<file path="config.mk">
export PLATFORM = ihp-sg13g2
export DESIGN_NAME = dma_controller_mc_flat
export DESIGN_NICKNAME = d
export VERILOG_FILES = /design/src/rtl/dma_pkg.sv /design/src/rtl/dma_controller_mc_if.sv /design/src/rtl/dma_rr_arbiter.sv /design/src/rtl/dma_controller_mc.sv /design/src/flat_wrapper.sv
export SDC_FILE = /design/constraint.sdc
export NUM_CORES = 1
export LEC_CHECK = 0
export ABC_AREA = 1
export CORE_MARGIN = 18
export CORE_UTILIZATION = 55
export DETAILED_ROUTE_END_ITERATION = 10
export DONT_BUFFER_PORTS = 1
export GPL_TIMING_DRIVEN = 1
export MAX_ROUTING_LAYER = Metal4
export PLACE_DENSITY = 0.84
export SLEW_MARGIN = 15
export SYNTH_ARGS = -nofsm -noshare
export SYNTH_HDL_FRONTEND = slang
export SYNTH_SLANG_ARGS = --single-unit
</file>
<file path="constraint.sdc">
create_clock -name clk -period 4.2 [get_ports clk]
set_clock_uncertainty 0.05 [all_clocks]
set_input_delay 0.84 -clock clk [delete_from_list [all_inputs] [get_ports clk]]
set_output_delay 0.84 -clock clk [all_outputs]
set_load 0.02 [all_outputs]
</file>
<file path="src/rtl/dma_pkg.sv">
// rtl/dma_pkg.sv - shared engine state type and channel-index sizing for dma_controller_mc
package dma_pkg;

  typedef enum logic [1:0] {
    IDLE  = 2'd0,
    READ  = 2'd1,
    WRITE = 2'd2
  } engine_state_e;

  // A single-channel build still needs a 1-bit index so vectors never collapse to zero width.
  function automatic int ch_idx_w(input int num_ch);
    return (num_ch > 1) ? $clog2(num_ch) : 1;
  endfunction

endpackage

</file>
<file path="src/rtl/dma_controller_mc_if.sv">
// rtl/dma_controller_mc_if.sv - UART receive and memory write bundle of dma_controller_mc
interface dma_controller_mc_if #(
  parameter int NUM_CH     = 2,
  parameter int DATA_WIDTH = 8,
  parameter int ADDR_WIDTH = 8
);

  logic [NUM_CH*DATA_WIDTH-1:0] uart_data;
  logic [NUM_CH-1:0]            uart_data_valid;
  logic [NUM_CH-1:0]            uart_read_enable;
  logic [ADDR_WIDTH-1:0]        memory_write_address;
  logic [DATA_WIDTH-1:0]        memory_write_data;
  logic                         memory_write_enable;

  modport master (
    input  uart_data,
    input  uart_data_valid,
    output uart_read_enable,
    output memory_write_address,
    output memory_write_data,
    output memory_write_enable
  );

  modport slave (
    output uart_data,
    output uart_data_valid,
    input  uart_read_enable,
    input  memory_write_address,
    input  memory_write_data,
    input  memory_write_enable
  );

endinterface

</file>
<file path="src/rtl/dma_rr_arbiter.sv">
// rtl/dma_rr_arbiter.sv - combinational round-robin pick of the first requester at or after ptr
module dma_rr_arbiter
  import dma_pkg::*;
#(
  parameter int NUM_CH = 2,
  parameter int IDX_W  = ch_idx_w(NUM_CH)
) (
  input  logic [NUM_CH-1:0] req,
  input  logic [IDX_W-1:0]  ptr,
  output logic [NUM_CH-1:0] grant,
  output logic [IDX_W-1:0]  grant_idx,
  output logic              grant_valid
);

  logic [IDX_W-1:0] cand;

  always_comb begin
    grant       = '0;
    grant_idx   = '0;
    grant_valid = 1'b0;
    cand        = '0;
    for (int i = 0; i < NUM_CH; i++) begin
      cand = IDX_W'((int'(ptr) + i) % NUM_CH);
      if (!grant_valid && req[cand]) begin
        grant_valid = 1'b1;
        grant[cand] = 1'b1;
        grant_idx   = cand;
      end
    end
  end

endmodule

</file>
<file path="src/rtl/dma_controller_mc.sv">
// rtl/dma_controller_mc.sv - NUM_CH UART-to-memory DMA channels sharing one byte-granular write engine
// DMA_CIRCULAR_EN adds the circular input for auto-reloading transfers.
module dma_controller_mc
  import dma_pkg::*;
#(
  parameter int DATA_WIDTH = 8,
  parameter int ADDR_WIDTH = 8,
  parameter int SIZE_WIDTH = 8,
  parameter int NUM_CH     = 2
) (
  input  logic                         clk,
  input  logic                         rstn,
`ifdef DMA_CIRCULAR_EN
  input  logic [NUM_CH-1:0]            circular,
`endif
  input  logic [NUM_CH-1:0]            start,
  input  logic [NUM_CH-1:0]            abort,
  input  logic [NUM_CH*ADDR_WIDTH-1:0] start_address,
  input  logic [NUM_CH*SIZE_WIDTH-1:0] transfer_size,
  output logic [NUM_CH-1:0]            busy,
  output logic [NUM_CH-1:0]            done,
  dma_controller_mc_if.master          bus
);

  localparam int IDX_W = ch_idx_w(NUM_CH);

  engine_state_e         state;
  logic [IDX_W-1:0]      grant;
  logic [IDX_W-1:0]      rr_ptr;
  logic [NUM_CH-1:0]     start_q;
  logic [NUM_CH-1:0]     circ_q;
  logic [NUM_CH-1:0]     circ_in;
  logic [ADDR_WIDTH-1:0] base_q   [NUM_CH];
  logic [ADDR_WIDTH-1:0] offset_q [NUM_CH];
  logic [SIZE_WIDTH-1:0] size_q   [NUM_CH];
  logic [SIZE_WIDTH-1:0] remain_q [NUM_CH];
  logic [NUM_CH-1:0]     rd_en_q;
  logic                  wr_en_q;
  logic [ADDR_WIDTH-1:0] wr_addr_q;
  logic [DATA_WIDTH-1:0] wr_data_q;
  logic [NUM_CH-1:0]     start_edge;
  logic [NUM_CH-1:0]     req;
  logic [NUM_CH-1:0]     arb_grant;
  logic [IDX_W-1:0]      arb_idx;
  logic                  arb_any;
  logic [DATA_WIDTH-1:0] grant_data;

`ifdef DMA_CIRCULAR_EN
  assign circ_in = circular;
`else
  assign circ_in = '0;
`endif

  assign start_edge = start & ~start_q;
  assign req        = busy & ~abort;
  assign grant_data = bus.uart_data[grant*DATA_WIDTH +: DATA_WIDTH];

  assign bus.uart_read_enable     = rd_en_q;
  assign bus.memory_write_enable  = wr_en_q;
  assign bus.memory_write_address = wr_addr_q;
  assign bus.memory_write_data    = wr_data_q;

  dma_rr_arbiter #(
    .NUM_CH (NUM_CH),
    .IDX_W  (IDX_W)
  ) u_arb (
    .req         (req),
    .ptr         (rr_ptr),
    .grant       (arb_grant),
    .grant_idx   (arb_idx),
    .grant_valid (arb_any)
  );

  always_ff @(posedge clk or negedge rstn) begin
    if (!rstn) begin
      state     <= IDLE;
      grant     <= '0;
      rr_ptr    <= '0;
      start_q   <= '0;
      circ_q    <= '0;
      busy      <= '0;
      done      <= '0;
      rd_en_q   <= '0;
      wr_en_q   <= 1'b0;
      wr_addr_q <= '0;
      wr_data_q <= '0;
      for (int c = 0; c < NUM_CH; c++) begin
        base_q[c]   <= '0;
        offset_q[c] <= '0;
        size_q[c]   <= '0;
        remain_q[c] <= '0;
      end
    end else begin
      start_q <= start;

      for (int c = 0; c < NUM_CH; c++) begin
        // Circular channels report each finished pass as a one-cycle pulse.
        if (circ_q[c] && done[c]) begin
          done[c] <= 1'b0;
        end
        if (abort[c]) begin
          busy[c] <= 1'b0;
        end else if (start_edge[c] && !busy[c]) begin
          base_q[c]   <= start_address[c*ADDR_WIDTH +: ADDR_WIDTH];
          size_q[c]   <= transfer_size[c*SIZE_WIDTH +: SIZE_WIDTH];
          remain_q[c] <= transfer_size[c*SIZE_WIDTH +: SIZE_WIDTH];
          offset_q[c] <= '0;
          circ_q[c]   <= circ_in[c];
          busy[c]     <= (transfer_size[c*SIZE_WIDTH +: SIZE_WIDTH] != '0);
          done[c]     <= (transfer_size[c*SIZE_WIDTH +: SIZE_WIDTH] == '0);
        end
      end

      case (state)
        IDLE: begin
          if (arb_any) begin
            grant   <= arb_idx;
            rd_en_q <= arb_grant;
            state   <= READ;
          end
        end

        READ: begin
          // Abort beats a simultaneous valid: the byte is left in the UART.
          if (abort[grant]) begin
            rd_en_q <= '0;
            state   <= IDLE;
          end else if (bus.uart_data_valid[grant]) begin
            rd_en_q   <= '0;
            wr_en_q   <= 1'b1;
            wr_addr_q <= base_q[grant] + offset_q[grant];
            wr_data_q <= grant_data;
            state     <= WRITE;
          end
        end

        WRITE: begin
          wr_en_q <= 1'b0;
          rr_ptr  <= (grant == IDX_W'(NUM_CH - 1)) ? '0 : grant + IDX_W'(1);
          state   <= IDLE;
          if (busy[grant] && !abort[grant]) begin
            offset_q[grant] <= offset_q[grant] + ADDR_WIDTH'(1);
            remain_q[grant] <= remain_q[grant] - SIZE_WIDTH'(1);
            if (remain_q[grant] == SIZE_WIDTH'(1)) begin
              done[grant] <= 1'b1;
              if (circ_q[grant]) begin
                offset_q[grant] <= '0;
                remain_q[grant] <= size_q[grant];
              end else begin
                busy[grant] <= 1'b0;
              end
            end
          end
        end

        default: begin
          rd_en_q <= '0;
          wr_en_q <= 1'b0;
          state   <= IDLE;
        end
      endcase
    end
  end

endmodule

</file>
<file path="src/flat_wrapper.sv">
// flat-port wrapper written by rule: the top's interface ports become plain ports
module dma_controller_mc_flat import dma_pkg::*;
#(
  parameter int DATA_WIDTH = 8,
  parameter int ADDR_WIDTH = 8,
  parameter int SIZE_WIDTH = 8,
  parameter int NUM_CH     = 2
)
  (clk, rstn, start, abort, start_address, transfer_size, busy, done, bus_uart_data, bus_uart_data_valid, bus_uart_read_enable, bus_memory_write_address, bus_memory_write_data, bus_memory_write_enable);
  dma_controller_mc_if #(.NUM_CH(NUM_CH), .DATA_WIDTH(DATA_WIDTH), .ADDR_WIDTH(ADDR_WIDTH)) bus_i ();
  input  logic clk;
  input  logic rstn;
  input  logic [NUM_CH-1:0] start;
  input  logic [NUM_CH-1:0] abort;
  input  logic [NUM_CH*ADDR_WIDTH-1:0] start_address;
  input  logic [NUM_CH*SIZE_WIDTH-1:0] transfer_size;
  output logic [NUM_CH-1:0] busy;
  output logic [NUM_CH-1:0] done;
  input wire logic [$bits(bus_i.uart_data)-1:0] bus_uart_data;
  input wire logic [$bits(bus_i.uart_data_valid)-1:0] bus_uart_data_valid;
  output wire logic [$bits(bus_i.uart_read_enable)-1:0] bus_uart_read_enable;
  output wire logic [$bits(bus_i.memory_write_address)-1:0] bus_memory_write_address;
  output wire logic [$bits(bus_i.memory_write_data)-1:0] bus_memory_write_data;
  output wire logic [$bits(bus_i.memory_write_enable)-1:0] bus_memory_write_enable;
  assign bus_i.uart_data = bus_uart_data;
  assign bus_i.uart_data_valid = bus_uart_data_valid;
  assign bus_uart_read_enable = bus_i.uart_read_enable;
  assign bus_memory_write_address = bus_i.memory_write_address;
  assign bus_memory_write_data = bus_i.memory_write_data;
  assign bus_memory_write_enable = bus_i.memory_write_enable;
  dma_controller_mc #(.DATA_WIDTH(DATA_WIDTH), .ADDR_WIDTH(ADDR_WIDTH), .SIZE_WIDTH(SIZE_WIDTH), .NUM_CH(NUM_CH)) u_core (.clk(clk), .rstn(rstn), .start(start), .abort(abort), .start_address(start_address), .transfer_size(transfer_size), .busy(busy), .done(done), .bus(bus_i));
endmodule
</file>
* Word level (Yosys, flattened, before mapping)
Cells that the tools add are included.
** Cells by class
- $add $sub $neg :: 5
- Order comparisons :: 8
- Equal/unequal tests :: 7
- Shifts and indexed selects :: 1
- Multiplexer cells :: 83
- Bitwise operators :: 16
- Reductions and logical operators :: 24
** Operators with widths (count)
- $mux 8 :: 21
- $mux 16 :: 8
- $bwmux 16 :: 3
- $mux 2 :: 15
- $mux 1 :: 29
- $and 16x16->16 :: 1
- $logic_not 8->1 :: 2
- $not 16->16 :: 1
- $reduce_bool 8->1 :: 2
- $shiftx 16x5->8 :: 1
- $reduce_and 3->1 :: 3
- $add 8x1->8 const B :: 1
- $add 8x8->8 :: 1
- $demux 8 s1 :: 1
- $eq 8x1->1 const B :: 1
- $logic_and 1x1->1 :: 8
- $reduce_and 2->1 :: 4
- $sub 8x1->8 const B :: 1
- $and 2x2->2 :: 3
- $lt 1x2->1 const B :: 3
- $not 2->2 :: 3
- $pmux 2 s3 :: 1
- $not 1->1 :: 5
- $logic_not 1->1 :: 4
- other kinds (15) :: 22
** Storage, ports and cells
- Register bits :: 93
- Input port bits :: 56
- Output and inout bits :: 23

* Logic depth before layout (Yosys ltp)
Gate-level depths: netlist of the first run.
- Depth in word-level cells :: 11
- Depth in mapped cells :: 18
- Gate-level depth less buffers :: 18

* Modules after synthesis
Synthesis of the first run repeated with hierarchy kept, for this count alone.
** Unflattened totals
- Cells, all modules :: 475
- Area total of the unflattened synthesis :: 7341.0 µm²
** Modules (own cells, without submodules)
- dma_controller_mc :: instances 1, cells an instance 468, area an instance 7279.3 µm², sequential area each 3772.1 µm²
- dma_rr_arbiter :: instances 1, cells an instance 7, area an instance 61.7 µm², sequential area each 0.0 µm²

* Worst setup path before layout of the first run
No wires, ideal clock.
- Path type :: in2reg
- From :: input abort[0]
- To :: register u_core.base_q[14] in the netlist's numbering
- Setup time :: 0.122 ns
- Data arrival time :: 1.577 ns
- Required time :: 4.028 ns
- Setup slack :: 2.451 ns
- Stages on the path :: 5
- Cells stage by stage :: nor2_1 and3_1 buf_1 buf_1 mux2_1
** Between the ends
- Cells in the longest elaborated chain, start to end :: 2
** Ends and longest elaborated chain
- start, declared :: line flat_wrapper.sv:14 : input logic [NUM_CH-1:0] abort;
- $not 1->1 (no line)
- $reduce_and 2->1 (no line)
- end signal, assigned by index :: line dma_controller_mc.sv:104 : base_q[c] <= start_address[c*ADDR_WIDTH +: ADDR_WIDTH];
- end, declared :: line dma_controller_mc.sv:33 : logic [ADDR_WIDTH-1:0] base_q [NUM_CH];
Every way passes these cells.
A chain may end at the register's enable or synchronous reset.

* Worst setup path after layout of the first run
- From :: register u_core.grant
- To :: register u_core.offset_q[15] in the netlist's numbering
** Between the ends
- Cells in the longest elaborated chain, start to end :: 11
** Ends and longest elaborated chain
- start, declared :: line dma_controller_mc.sv:28 : logic [IDX_W-1:0] grant;
- start signal, assigned :: line dma_controller_mc.sv:117 : grant <= arb_idx;
- $not 1->2 (implied by the code) :: line dma_controller_mc.sv:142, dma_controller_mc.sv:144, dma_controller_mc.sv:147
- $mux 8 (implied by the code), or another cell as far along :: line dma_controller_mc.sv:142 : offset_q[grant] <= offset_q[grant] + ADDR_WIDTH'(1);
- $mux 8 (implied by the code) or $logic_and 1x1->1 (tied branches) :: line dma_controller_mc.sv:142, dma_controller_mc.sv:147
- $mux 8 (on tied branches) :: line dma_controller_mc.sv:142, dma_controller_mc.sv:147
- $add 8x1->8 or $demux 8 s1 (tied branches) :: line dma_controller_mc.sv:142, dma_controller_mc.sv:147
- $bwmux 16 or $not 16->16 (tied branches)
- $and 16x16->16 (no line)
- $mux 16 :: line dma_controller_mc.sv:146 : if (circ_q[grant]) begin
- $mux 16 :: line dma_controller_mc.sv:144 : if (remain_q[grant] == SIZE_WIDTH'(1)) begin
- $mux 16 (*) :: line dma_controller_mc.sv:141 : if (busy[grant] && !abort[grant]) begin
- $mux 16 (*) :: line dma_controller_mc.sv:114 : case (state)
- end signal, assigned by index :: line dma_controller_mc.sv:142
- end, declared :: line dma_controller_mc.sv:34 : logic [ADDR_WIDTH-1:0] offset_q [NUM_CH];
Every way passes the cells marked *; elsewhere a longest branch is shown, timed or not. The select of a mux whose other input is x is not followed.

==> impl_metrics.ini, run 1 <==
[logic_synthesis]
synth_seq_cells = 77
synthDominantCellAreaShare_pct = 52.0
synth_area_leaders = dfrbpq_1, nand2_1, o21ai_1
synth.largest_area_cell = dfrbpq_1
synth.yosys.warnings = 1
postSynthNetCount = 514
synthDistinctLibCells = 30
syn-cell-area_um2 = 7250
syn_inst = 458
yosysSeqAreaShare_pct = 52.0
synthesis.area_per_instance_um2 = 15.8

[setup_path]
worst_reg_to_reg_cells = 13
cp.buffers_inverters = 3
cp_slowest_stage_delay_ns = 0.26
critical_path_class = reg2reg
cp_max_fo = 8
cp_data_required_time_ns = 4.35
cp_cell_sequence = buf_1 > buf_1 > nand2_1 > nand2_1 > and2_1 > nand2_1 > nor2_1 > inv_1 > nor3_1 > nand2_1 > xnor2_1 > nand2_1 > o21ai_1
critPathArrivalTime_ns = 2.13
type_of_origin_of_the_critical_path = register
rr_endpoint = u_core.offset_q[15]$_DFF_PN0_
critPathTopFamily = simple AND/OR/NAND/NOR gates
crit_path_max_delay_cell_type = dfrbpq_1
setup.reg_to_reg.worst_slack_ns = 2.22
critical_path_capture_point_type = register
path_common_cell = nand2_1
worst_r2r_startpoint = u_core.grant$_DFFE_PN0P_

[global_routing]
grt_pass1_wl_um = 20600
vias_in_the_first_global_route = 3121
grt_max_degree = 78
groute.usage.overall_pct = 11.3
global_route.overflow_total = 0
grt_antenna_before_repair = 0

[pwr]
net-switching-power_mw = 0.561
seq_power_share_pct = 59.9
comb_power_share_pct = 19.1
report.power.total_mw = 2.26
power.switching_fraction_pct = 24.8
leakage_nw = 372
p_int_mw = 1.70
clock_power_share_pct = 21.0
power_per_unit_of_standard_cell_area_nw_per_um2 = 295
worst_ir_drop_vdd_mv = 3.45

[die]
tap-cell-count = 0
fp-row-count = 30
chipWidth_um = 151
fp.dieH_um = 151
top_level_ports = 79
initial_core_utilization_pct = 56.0
placeable_core_region_um2 = 13000
fp.dieArea_um2 = 22700

[finish]
fill_cells = 683
most_frequent_cells_in_the_layout = nand2_1, dfrbpq_1, o21ai_1
final_layout_size_suffix_gt1_share_pct = 7.61
final_net_count = 541
layout-area-overhead-vs-synth_pct = 5.61
mostFrequentLayoutCell = nand2_1
antenna_cells_inserted = 0

[timing]
final_report_setup_violation_count = 0
timing_hold_violations_final = 0
final.min_clock_period_ns = 1.98
maxSlewHeadroom_pct = 75.6
max_slew.worst_pin.slew_ns = 0.612
period_utilization_post_route_pct = 47.2
fanout_violations = 1
maxClockFrequency_mhz = 505
hold_ws_ns = 0.241
number_of_slew_limit_violations_in_the_final_report = 0
timing.setup.tns_ns = 0
rsz0062_at_grt = false
postLayoutSetupSlackWorst_ns = 2.22

[clocking]
cts_repair_resize_count = 0
clock_sink_count = 77
clock_latency_ns = 0.33
clk_buf_depth = 2
post_cts.repair.setup_buffers = 0
worst_setup_hold_path_clk_slew_ns = 0.03
cts_htree_levels = 4
cts-root-buf = buf_4
numCtsBuffers = 17
cts_tree = done
cts.hold.buffers_added = 0

[outcome]
failed_checks = fanout limit
outcome = finished with violations

[detailed_routing]
detail_route.vias_per_cell = 6.27
wire_per_inst_um = 26.9
antenna_violating_nets_post_route = 0
detail_route.first_pass.iterations = 4
drc = 0
routed_wirelength_um = 13100
routed-via-count = 3049
detailedRoute.firstIterationViolations = 172

[hold_path]
hold_end = u_core.offset_q[0]$_DFF_PN0_
whs_path_depth = 1
min_path_type = reg2reg
min_from = u_core.offset_q[0]$_DFF_PN0_

[placement]
io_buffers = 0
place.gp.congestion = 0.713
place.detailed.hpwl_um = 10000
preCtsSetupSlack_ns = 1.93

[run]
drv.max_cap_violation_count = 0
-- cells by family after synthesis --
logic type / synth area share, %
AND/OR/NAND/NOR: 22.1
multiplexers: 4.01
flip-flops: 52.0
buffers and inverters: 5.88
XOR/XNOR: 5.41
AO/OA/AOI/OAI: 10.6
-- per-layer routing --
layer	GRT usage (%)	share of wire, %	wire length, µm
Metal2	20.4	51	6660
Metal3	13.0	47	6090
Metal4	0	2.5	330
Metal5	-	0	0
-- how the worst max path moves through the flow --
stage               cells after the start                startpoint                       endpoint
floorplan                               5                  abort[0]  u_core.base_q[14]$_DFFE_PN0P_
global placement                        8                  abort[1]   u_core.offset_q[0]$_DFF_PN0_
detailed placement                      8                  abort[1]   u_core.offset_q[0]$_DFF_PN0_
CTS                                    13  u_core.grant$_DFFE_PN0P_  u_core.offset_q[15]$_DFF_PN0_
global route                           13  u_core.grant$_DFFE_PN0P_  u_core.offset_q[15]$_DFF_PN0_
finish                                 13  u_core.grant$_DFFE_PN0P_  u_core.offset_q[15]$_DFF_PN0_
-- Yosys cell counts --
master	instances
inv_2	2
nor3_1	3
a22oi_1	4
a21oi_1	18
nand3_1	16
nand2b_1	23
nor4_1	4
nand2_2	14
and3_1	1
or2_1	2
a21o_1	3
a221oi_1	1
buf_1	7
xor2_1	8
and2_1	1
nor2b_2	1
nand4_1	1
mux2_1	16
nand2_1	98
o21ai_1	56
nor2_1	24
buf_16	1
nor2_2	3
xnor2_1	19
inv_1	42
nor2b_1	3
and4_1	1
buf_4	1
dfrbpq_1	77
buf_2	8
-- final cells by class --
type / count / area, µm² / area share [%]
multi-input cells: 320 / 3050 / 39.8
clock inverters: 3 / 16.3 / 0.213
flip-flops and latches: 77 / 3770 / 49.3
repair buffers: 25 / 181 / 2.37
clock buffers: 17 / 392 / 5.12
inverters: 44 / 243 / 3.18
-- power groups by stage --
stage	logic (mW)	registers (mW)	clock network, mW
after floorplan	0.369	1.33	0
after global placement	0.411	1.36	0
after detailed placement	0.429	1.37	0
after CTS	0.430	1.36	0.485
after global routing	0.486	1.37	0.518
final	0.433	1.35	0.475
-- registers in the layout, indices dropped and copies added (netlist names) --
name and flops:
u_core.base_q 16, u_core.bus.memory_write_address 8, u_core.bus.memory_write_data 8, u_core.bus.memory_write_enable 1, u_core.bus.uart_read_enable 2, u_core.busy 2
u_core.done 2, u_core.grant 1, u_core.offset_q 16, u_core.remain_q 16, u_core.rr_ptr 1, u_core.start_q 2
u_core.state 2
-- worst register-to-register path: stages (launching register included) --
cell and delay, ns:
dfrbpq_1 0.26, buf_1 0.15, buf_1 0.19, nand2_1 0.08, nand2_1 0.09, and2_1 0.13, nand2_1 0.09, nor2_1 0.12
inv_1 0.06, nor3_1 0.18, nand2_1 0.14, xnor2_1 0.17, nand2_1 0.10, o21ai_1 0.05
-- per-stage QoR --
stage	utilization (%)	cell area [µm²]	cells
2_1_floorplan	-	7250	458
3_3_place_gp	55.9	7250	466
3_5_place_dp	55.9	7250	466
4_1_cts	59.1	7650	486
5_1_grt	59.1	7650	486
6_report	59.1	7650	486
Power figures use the tool's default switching activity.
==> run 2: changes to the inputs <==
Settings changed: PLACE_DENSITY 0.84 to 0.87.
Clock period 4.2 ns to 1.6 ns, I/O delays scaled along.
==> run 2 against run 1 <==
  * The run still ends with fanout limit unresolved
  * Worst setup slack worse by 2.1 ns
  * Maximum frequency grew 31%
  * Combinational power increased to 2.9 times the previous value
  * Routed wire length increased by 1.6%
  * Count of clock-buffer cells in the layout is the same
  * Utilization increased by 1.9 points
  * Clock power rose to 2.6 times the previous value
  * Critical path depth is 4 higher
  * Largest cell class unchanged
  * Final area rose by 3.2%
  * Sequential share of layout area down 1.5 points
  * Die area unchanged
  * Sequential cell count stayed put
==> impl_metrics.ini, run 2 (synthesis results as in run 1) <==
[die]
top_level_ports = 79
fp.dieArea_um2 = 22700
fp-row-count = 30
initial_core_utilization_pct = 56.0
chipWidth_um = 151
placeable_core_region_um2 = 13000
tap-cell-count = 0
fp.dieH_um = 151

[clocking]
clock_latency_ns = 0.34
cts_tree = done
clock_sink_count = 77
clk_buf_depth = 2
cts_htree_levels = 4
worst_setup_hold_path_clk_slew_ns = 0.03
cts-root-buf = buf_4
numCtsBuffers = 17

[global_routing]
vias_in_the_first_global_route = 3369
groute.usage.overall_pct = 11.2
grt_pass1_wl_um = 20500
grt_antenna_before_repair = 0
grt_max_degree = 78
global_route.overflow_total = 0

[outcome]
failed_checks = fanout limit
outcome = finished with violations

[detailed_routing]
detailedRoute.firstIterationViolations = 240
detail_route.first_pass.iterations = 4
wire_per_inst_um = 26.3
detail_route.vias_per_cell = 6.29
antenna_violating_nets_post_route = 0
routed-via-count = 3182
routed_wirelength_um = 13300
route.metal3.wl_um = 6310
routedLengthmetal2_um = 6690
metal4RoutedLength_um = 294
drc = 0

[timing]
final.min_clock_period_ns = 1.51
maxSlewHeadroom_pct = 87.4
maxClockFrequency_mhz = 661
timing.setup.tns_ns = 0
timing_hold_violations_final = 0
fanout_violations = 1
final_report_setup_violation_count = 0
max_slew.worst_pin.slew_ns = 0.316
hold_ws_ns = 0.0369
number_of_slew_limit_violations_in_the_final_report = 0
period_utilization_post_route_pct = 94.5
rsz0062_at_grt = true
postLayoutSetupSlackWorst_ns = 0.0876

[setup_path]
cp_max_fo = 7
crit_path_max_delay_cell_type = dfrbpq_2
type_of_origin_of_the_critical_path = register
setup.reg_to_reg.worst_slack_ns = 0.09
worst_reg_to_reg_cells = 17
critPathArrivalTime_ns = 1.68
cp_slowest_stage_delay_ns = 0.24
worst_r2r_startpoint = u_core.grant$_DFFE_PN0P_
path_common_cell = nand2_2
critical_path_class = reg2reg
cp_cell_sequence = buf_8 > nand2_2 > nand2_2 > nand2_2 > o21ai_1 > nand2_2 > nand2_2 > nand2_2 > nand2_2 > nand2_2 > nand2_2 > nand2_2 > nand2_2 > nand2_2 > nand3_1 > nand3_1 > nand2_1
critPathLaunch = u_core.grant$_DFFE_PN0P_
cp_data_required_time_ns = 1.76
critical_path_capture_point_type = register
endpoint_of_the_worst_setup_timing_path = u_core.bus.memory_write_address[7]$_DFFE_PN0P_
rr_endpoint = u_core.bus.memory_write_address[7]$_DFFE_PN0P_

[run]
drv.max_cap_violation_count = 0

[finish]
layout-area-overhead-vs-synth_pct = 9.04
final_layout_size_suffix_gt1_share_pct = 11.3
layout_top_registers = u_core.base_q (16), u_core.offset_q (16), u_core.remain_q (16)
final_net_count = 561
most_frequent_cells_in_the_layout = nand2_1, dfrbpq_1, o21ai_1
fill_cells = 657
mostFrequentLayoutCell = nand2_1
antenna_cells_inserted = 0

[placement]
place.gp.congestion = 0.650
place.detailed.hpwl_um = 10100
preCtsSetupSlack_ns = -0.0916
io_buffers = 0

[pwr]
power_per_unit_of_standard_cell_area_nw_per_um2 = 767
worst_ir_drop_vdd_mv = 14.2
seq_power_share_pct = 58.8
net-switching-power_mw = 1.53
p_int_mw = 4.53
leakage_nw = 361
comb_power_share_pct = 20.6
clock_power_share_pct = 20.6
power.switching_fraction_pct = 25.3

[hold_path]
min_path_type = in2async
[run 2: changes by cell type in the layout (fill, tap and decap cells not counted), moves of 2 or more]
cell,change
buf_1,+9
buf_2,+7
nand2_1,-6
nand2_2,+6
a21oi_1,-2
a21oi_2,+2
dlygate4sd3_1,+2
[run 2: power groups by stage]
stage	Combinational [mW]	Sequential, mW	Clock [mW]
finish	1.25	3.57	1.25
global route	1.38	3.61	1.35
CTS	1.17	3.57	1.27
detailed placement	1.15	3.60	0
global placement	1.10	3.59	0
floorplan	0.968	3.50	0
[run 2: area by class of cell]
class | count | area, µm² | share of cell area (%)
multi-input cells | 320 | 3090 | 39.1
flip-flops and latches | 77 | 3770 | 47.8
clock inverters | 3 | 16.3 | 0.207
clock buffers | 17 | 392 | 4.96
repair buffers | 45 | 381 | 4.82
inverters | 44 | 247 | 3.12
[run 2: what timing repair did]
action	in CTS	in global routing
setup endpoints to repair	5	16
setup buffers	0	9
hold buffers	2	0
resized for setup	3	11
pin swaps	1	6
hold endpoints to repair	2	0
[run 2: worst min path at each step]
stage / end / slack [ns] / from / depth (start not counted)
floorplan: u_core.offset_q[0]$_DFF_PN0_ / 0.22 / u_core.offset_q[0]$_DFF_PN0_ / 1
global placement: u_core.offset_q[8]$_DFF_PN0_ / 0.23 / u_core.offset_q[8]$_DFF_PN0_ / 1
finish: u_core.remain_q[15]$_DFF_PN0_ / 0.04 / rstn / 0
CTS: u_core.base_q[11]$_DFFE_PN0P_ / 0.03 / start_address[3] / 2
global route: u_core.base_q[11]$_DFFE_PN0P_ / 0.009 / start_address[3] / 2
detailed placement: u_core.offset_q[0]$_DFF_PN0_ / 0.24 / u_core.offset_q[0]$_DFF_PN0_ / 1
[run 2: stage by stage]
stage | cell area, µm² | std cells | util, % | total power [mW]
final | 7900 | 506 | 61.0 | 6.06
after global routing | 7900 | 506 | 61.0 | 6.34
after CTS | 7780 | 497 | 60.1 | 6.01
after detailed placement | 7330 | 475 | 56.6 | 4.75
after global placement | 7330 | 475 | 56.6 | 4.69
after floorplan | 7250 | 458 | - | 4.47
[run 2: layer usage]
layer   share of wire (%)  GRT usage [%]  up-vias
Metal1                  -              -     1633
Metal2                 50           19.6     1482
Metal3                 47           13.4       67
Metal4                2.2              0        0
Metal5                  0              -        -
[run 2: worst max-delay path: cells and delay by family (launching register included)]
kind / cells / cell delay [ns]
flops: 1 / 0.24
simple gates: 15 / 0.85
buf+inv: 1 / 0.11
compound gates: 1 / 0.16
==> run 3: changes to the inputs <==
Settings changed: REMOVE_ABC_BUFFERS from default to 1.
==> run 3 against run 2 <==
  * The flow still finishes with violations (fanout limit)
  * Total power is 0.55% higher
  * Global-route usage is 0.32 points higher
  * Final area is 0.25% lower
  * Non-clock buffer count is 9 lower
  * Routed wire length is 4.2% higher
  * Die area stayed put
  * Register-to-register slack hardly changed
  * Combinational power hardly changed
  * Sequential power hardly changed
  * Critical path depth is 4 lower
  * Worst setup slack worse by 0.012 ns
  * Largest cell class unchanged
  * Sequential cell count stayed put
==> impl_metrics.ini, run 3 (synthesis results as in run 1) <==
[outcome]
outcome = finished with violations
failed_checks = fanout limit

[timing]
timing_hold_violations_final = 0
max_slew.worst_pin.slew_ns = 0.366
final_report_setup_violation_count = 0
maxSlewHeadroom_pct = 85.4
period_utilization_post_route_pct = 95.3
fanout_violations = 1
maxClockFrequency_mhz = 656
number_of_slew_limit_violations_in_the_final_report = 0
timing.setup.tns_ns = 0
final.min_clock_period_ns = 1.52

[global_routing]
grt_busiest_layer = Metal2
grt_pass1_wl_um = 21000
grt_max_degree = 78
grt.metal4_usage_pct = 0.0818
vias_in_the_first_global_route = 3244
groute.usage.overall_pct = 11.5
groute.layer.metal3.usage_pct = 11.9
global_route.overflow_total = 0
grt_use_metal2_pct = 22.5
grt_antenna_before_repair = 0

[placement]
place_area_um2 = 7300
io_buffers = 0
place.detailed.hpwl_um = 10400
place.gp.congestion = 0.651

[clocking]
clk_buf_depth = 2
clock_latency_ns = 0.33
cts-root-buf = buf_4
clock_sink_count = 77
cts_htree_levels = 4
worst_setup_hold_path_clk_slew_ns = 0.03
numCtsBuffers = 17
cts_tree = done

[detailed_routing]
detail_route.vias_per_cell = 6.39
routed_wirelength_um = 13900
wire_per_inst_um = 27.9
antenna_violating_nets_post_route = 0
detailedRoute.firstIterationViolations = 231
detail_route.first_pass.iterations = 4
drc = 0
routed-via-count = 3174

[setup_path]
critPathLaunch = u_core.grant$_DFFE_PN0P_
type_of_origin_of_the_critical_path = register
critical_path_capture_point_type = register
worst_reg_to_reg_cells = 13
crit_path_max_delay_cell_type = dfrbpq_2
cp_max_fo = 8
rr_endpoint = u_core.bus.memory_write_address[7]$_DFFE_PN0P_
cp_data_required_time_ns = 1.77
critical_path_class = reg2reg
cp_slowest_stage_delay_ns = 0.26
cp_cell_sequence = inv_4 > buf_1 > buf_2 > a21oi_2 > xor2_1 > nand2_2 > nand2_2 > nand2_2 > nand2_2 > nand2_2 > nand3_1 > nand3_1 > nand2_1
setup.reg_to_reg.worst_slack_ns = 0.08
critPathArrivalTime_ns = 1.69
path_common_cell = nand2_2
worst_r2r_startpoint = u_core.grant$_DFFE_PN0P_

[die]
chipWidth_um = 151
tap-cell-count = 0
placeable_core_region_um2 = 13000
fp.dieArea_um2 = 22700
fp.dieH_um = 151
top_level_ports = 79
fp-row-count = 30
initial_core_utilization_pct = 56.0

[finish]
final_layout_size_suffix_gt1_share_pct = 13.5
most_frequent_cells_in_the_layout = nand2_1, dfrbpq_1, o21ai_1
final_net_count = 552
regArea_um2 = 3770
layout_top_registers = u_core.base_q (16), u_core.offset_q (16), u_core.remain_q (16)
postLayoutCoreUtil_pct = 60.9
final_area_um2 = 7880
fill_cells = 642
layout-area-overhead-vs-synth_pct = 8.76
mostFrequentLayoutCell = nand2_1
antenna_cells_inserted = 0
footprint_of_the_multi_input_gates_um2 = 3120

[pwr]
power_per_unit_of_standard_cell_area_nw_per_um2 = 773
leakage_nw = 369
worst_ir_drop_vdd_mv = 8.19

[hold_path]
min_path_type = in2async

[run]
drv.max_cap_violation_count = 0
==> run 3: changes by cell type in the layout (fill, tap and decap cells not counted), sizes merged <==
cell	delta
buf	-9
==> run 3: through the flow <==
stage               hold WS, ns  total power [mW]  instances  setup WS (ns)
global placement          0.231              4.67        472         0.0454
CTS                      0.0402              6.03        494         0.0595
detailed placement        0.245              4.75        472        -0.0362
floorplan                 0.215              4.37        441         -0.287
finish                   0.0435              6.10        497         0.0755
global route             0.0198              6.35        497        -0.0354
==> run 3: layout make-up <==
cell class	count	area share, %
flip-flops and latches	77	47.9
clock buffers	17	4.97
inverters	44	3.13
clock inverters	3	0.207
multi-input cells	320	39.6
repair buffers	36	4.19
==> run 3: power breakdown <==
| part | internal [mW] | switching [mW] | total (mW) |
|---|---|---|---|
| combinational | 0.552 | 0.729 | 1.28 |
| clock | 0.758 | 0.493 | 1.25 |
| sequential | 3.23 | 0.339 | 3.57 |
| total | 4.54 | 1.56 | 6.10 |
==> run 3: timing repair <==
action	CTS	global route
setup endpoints to repair	3	19
gates resized for setup	4	22
hold buffers	2	0
pin swaps	0	5
hold endpoints to repair	2	0
setup buffers	0	3
==> run 3: routing by layer <==
| layer | part of all wire [%] | routed length, µm | up-vias |
|---|---|---|---|
| Metal4 | 3.1 | 433 | 0 |
| Metal2 | 56 | 7740 | 1470 |
| Metal3 | 41 | 5680 | 86 |
| Metal1 | - | - | 1618 |
| Metal5 | 0 | 0 | - |
==> run 3: worst max path at each step <==
| stage | endpoint | slack (ns) |
|---|---|---|
| 3_5_place_dp | u_core.remain_q[7]$_DFF_PN0_ | -0.04 |
| 5_1_grt | u_core.done[1]$_DFF_PN0_ | -0.04 |
| 2_1_floorplan | u_core.bus.memory_write_address[7]$_DFFE_PN0P_ | -0.29 |
| 6_report | u_core.bus.memory_write_address[7]$_DFFE_PN0P_ | 0.08 |
| 3_3_place_gp | u_core.remain_q[7]$_DFF_PN0_ | 0.05 |
| 4_1_cts | u_core.bus.memory_write_address[7]$_DFFE_PN0P_ | 0.06 |
==> run 3: worst max-delay path, delay by kind of cell (launching register included) <==
family	cells	cell delay, ns
DFF	1	0.26
AOI/OAI and AO/OA	1	0.13
buffers and inverters	3	0.33
and+or+nand+nor	8	0.47
xor gates and xnor gates	1	0.19
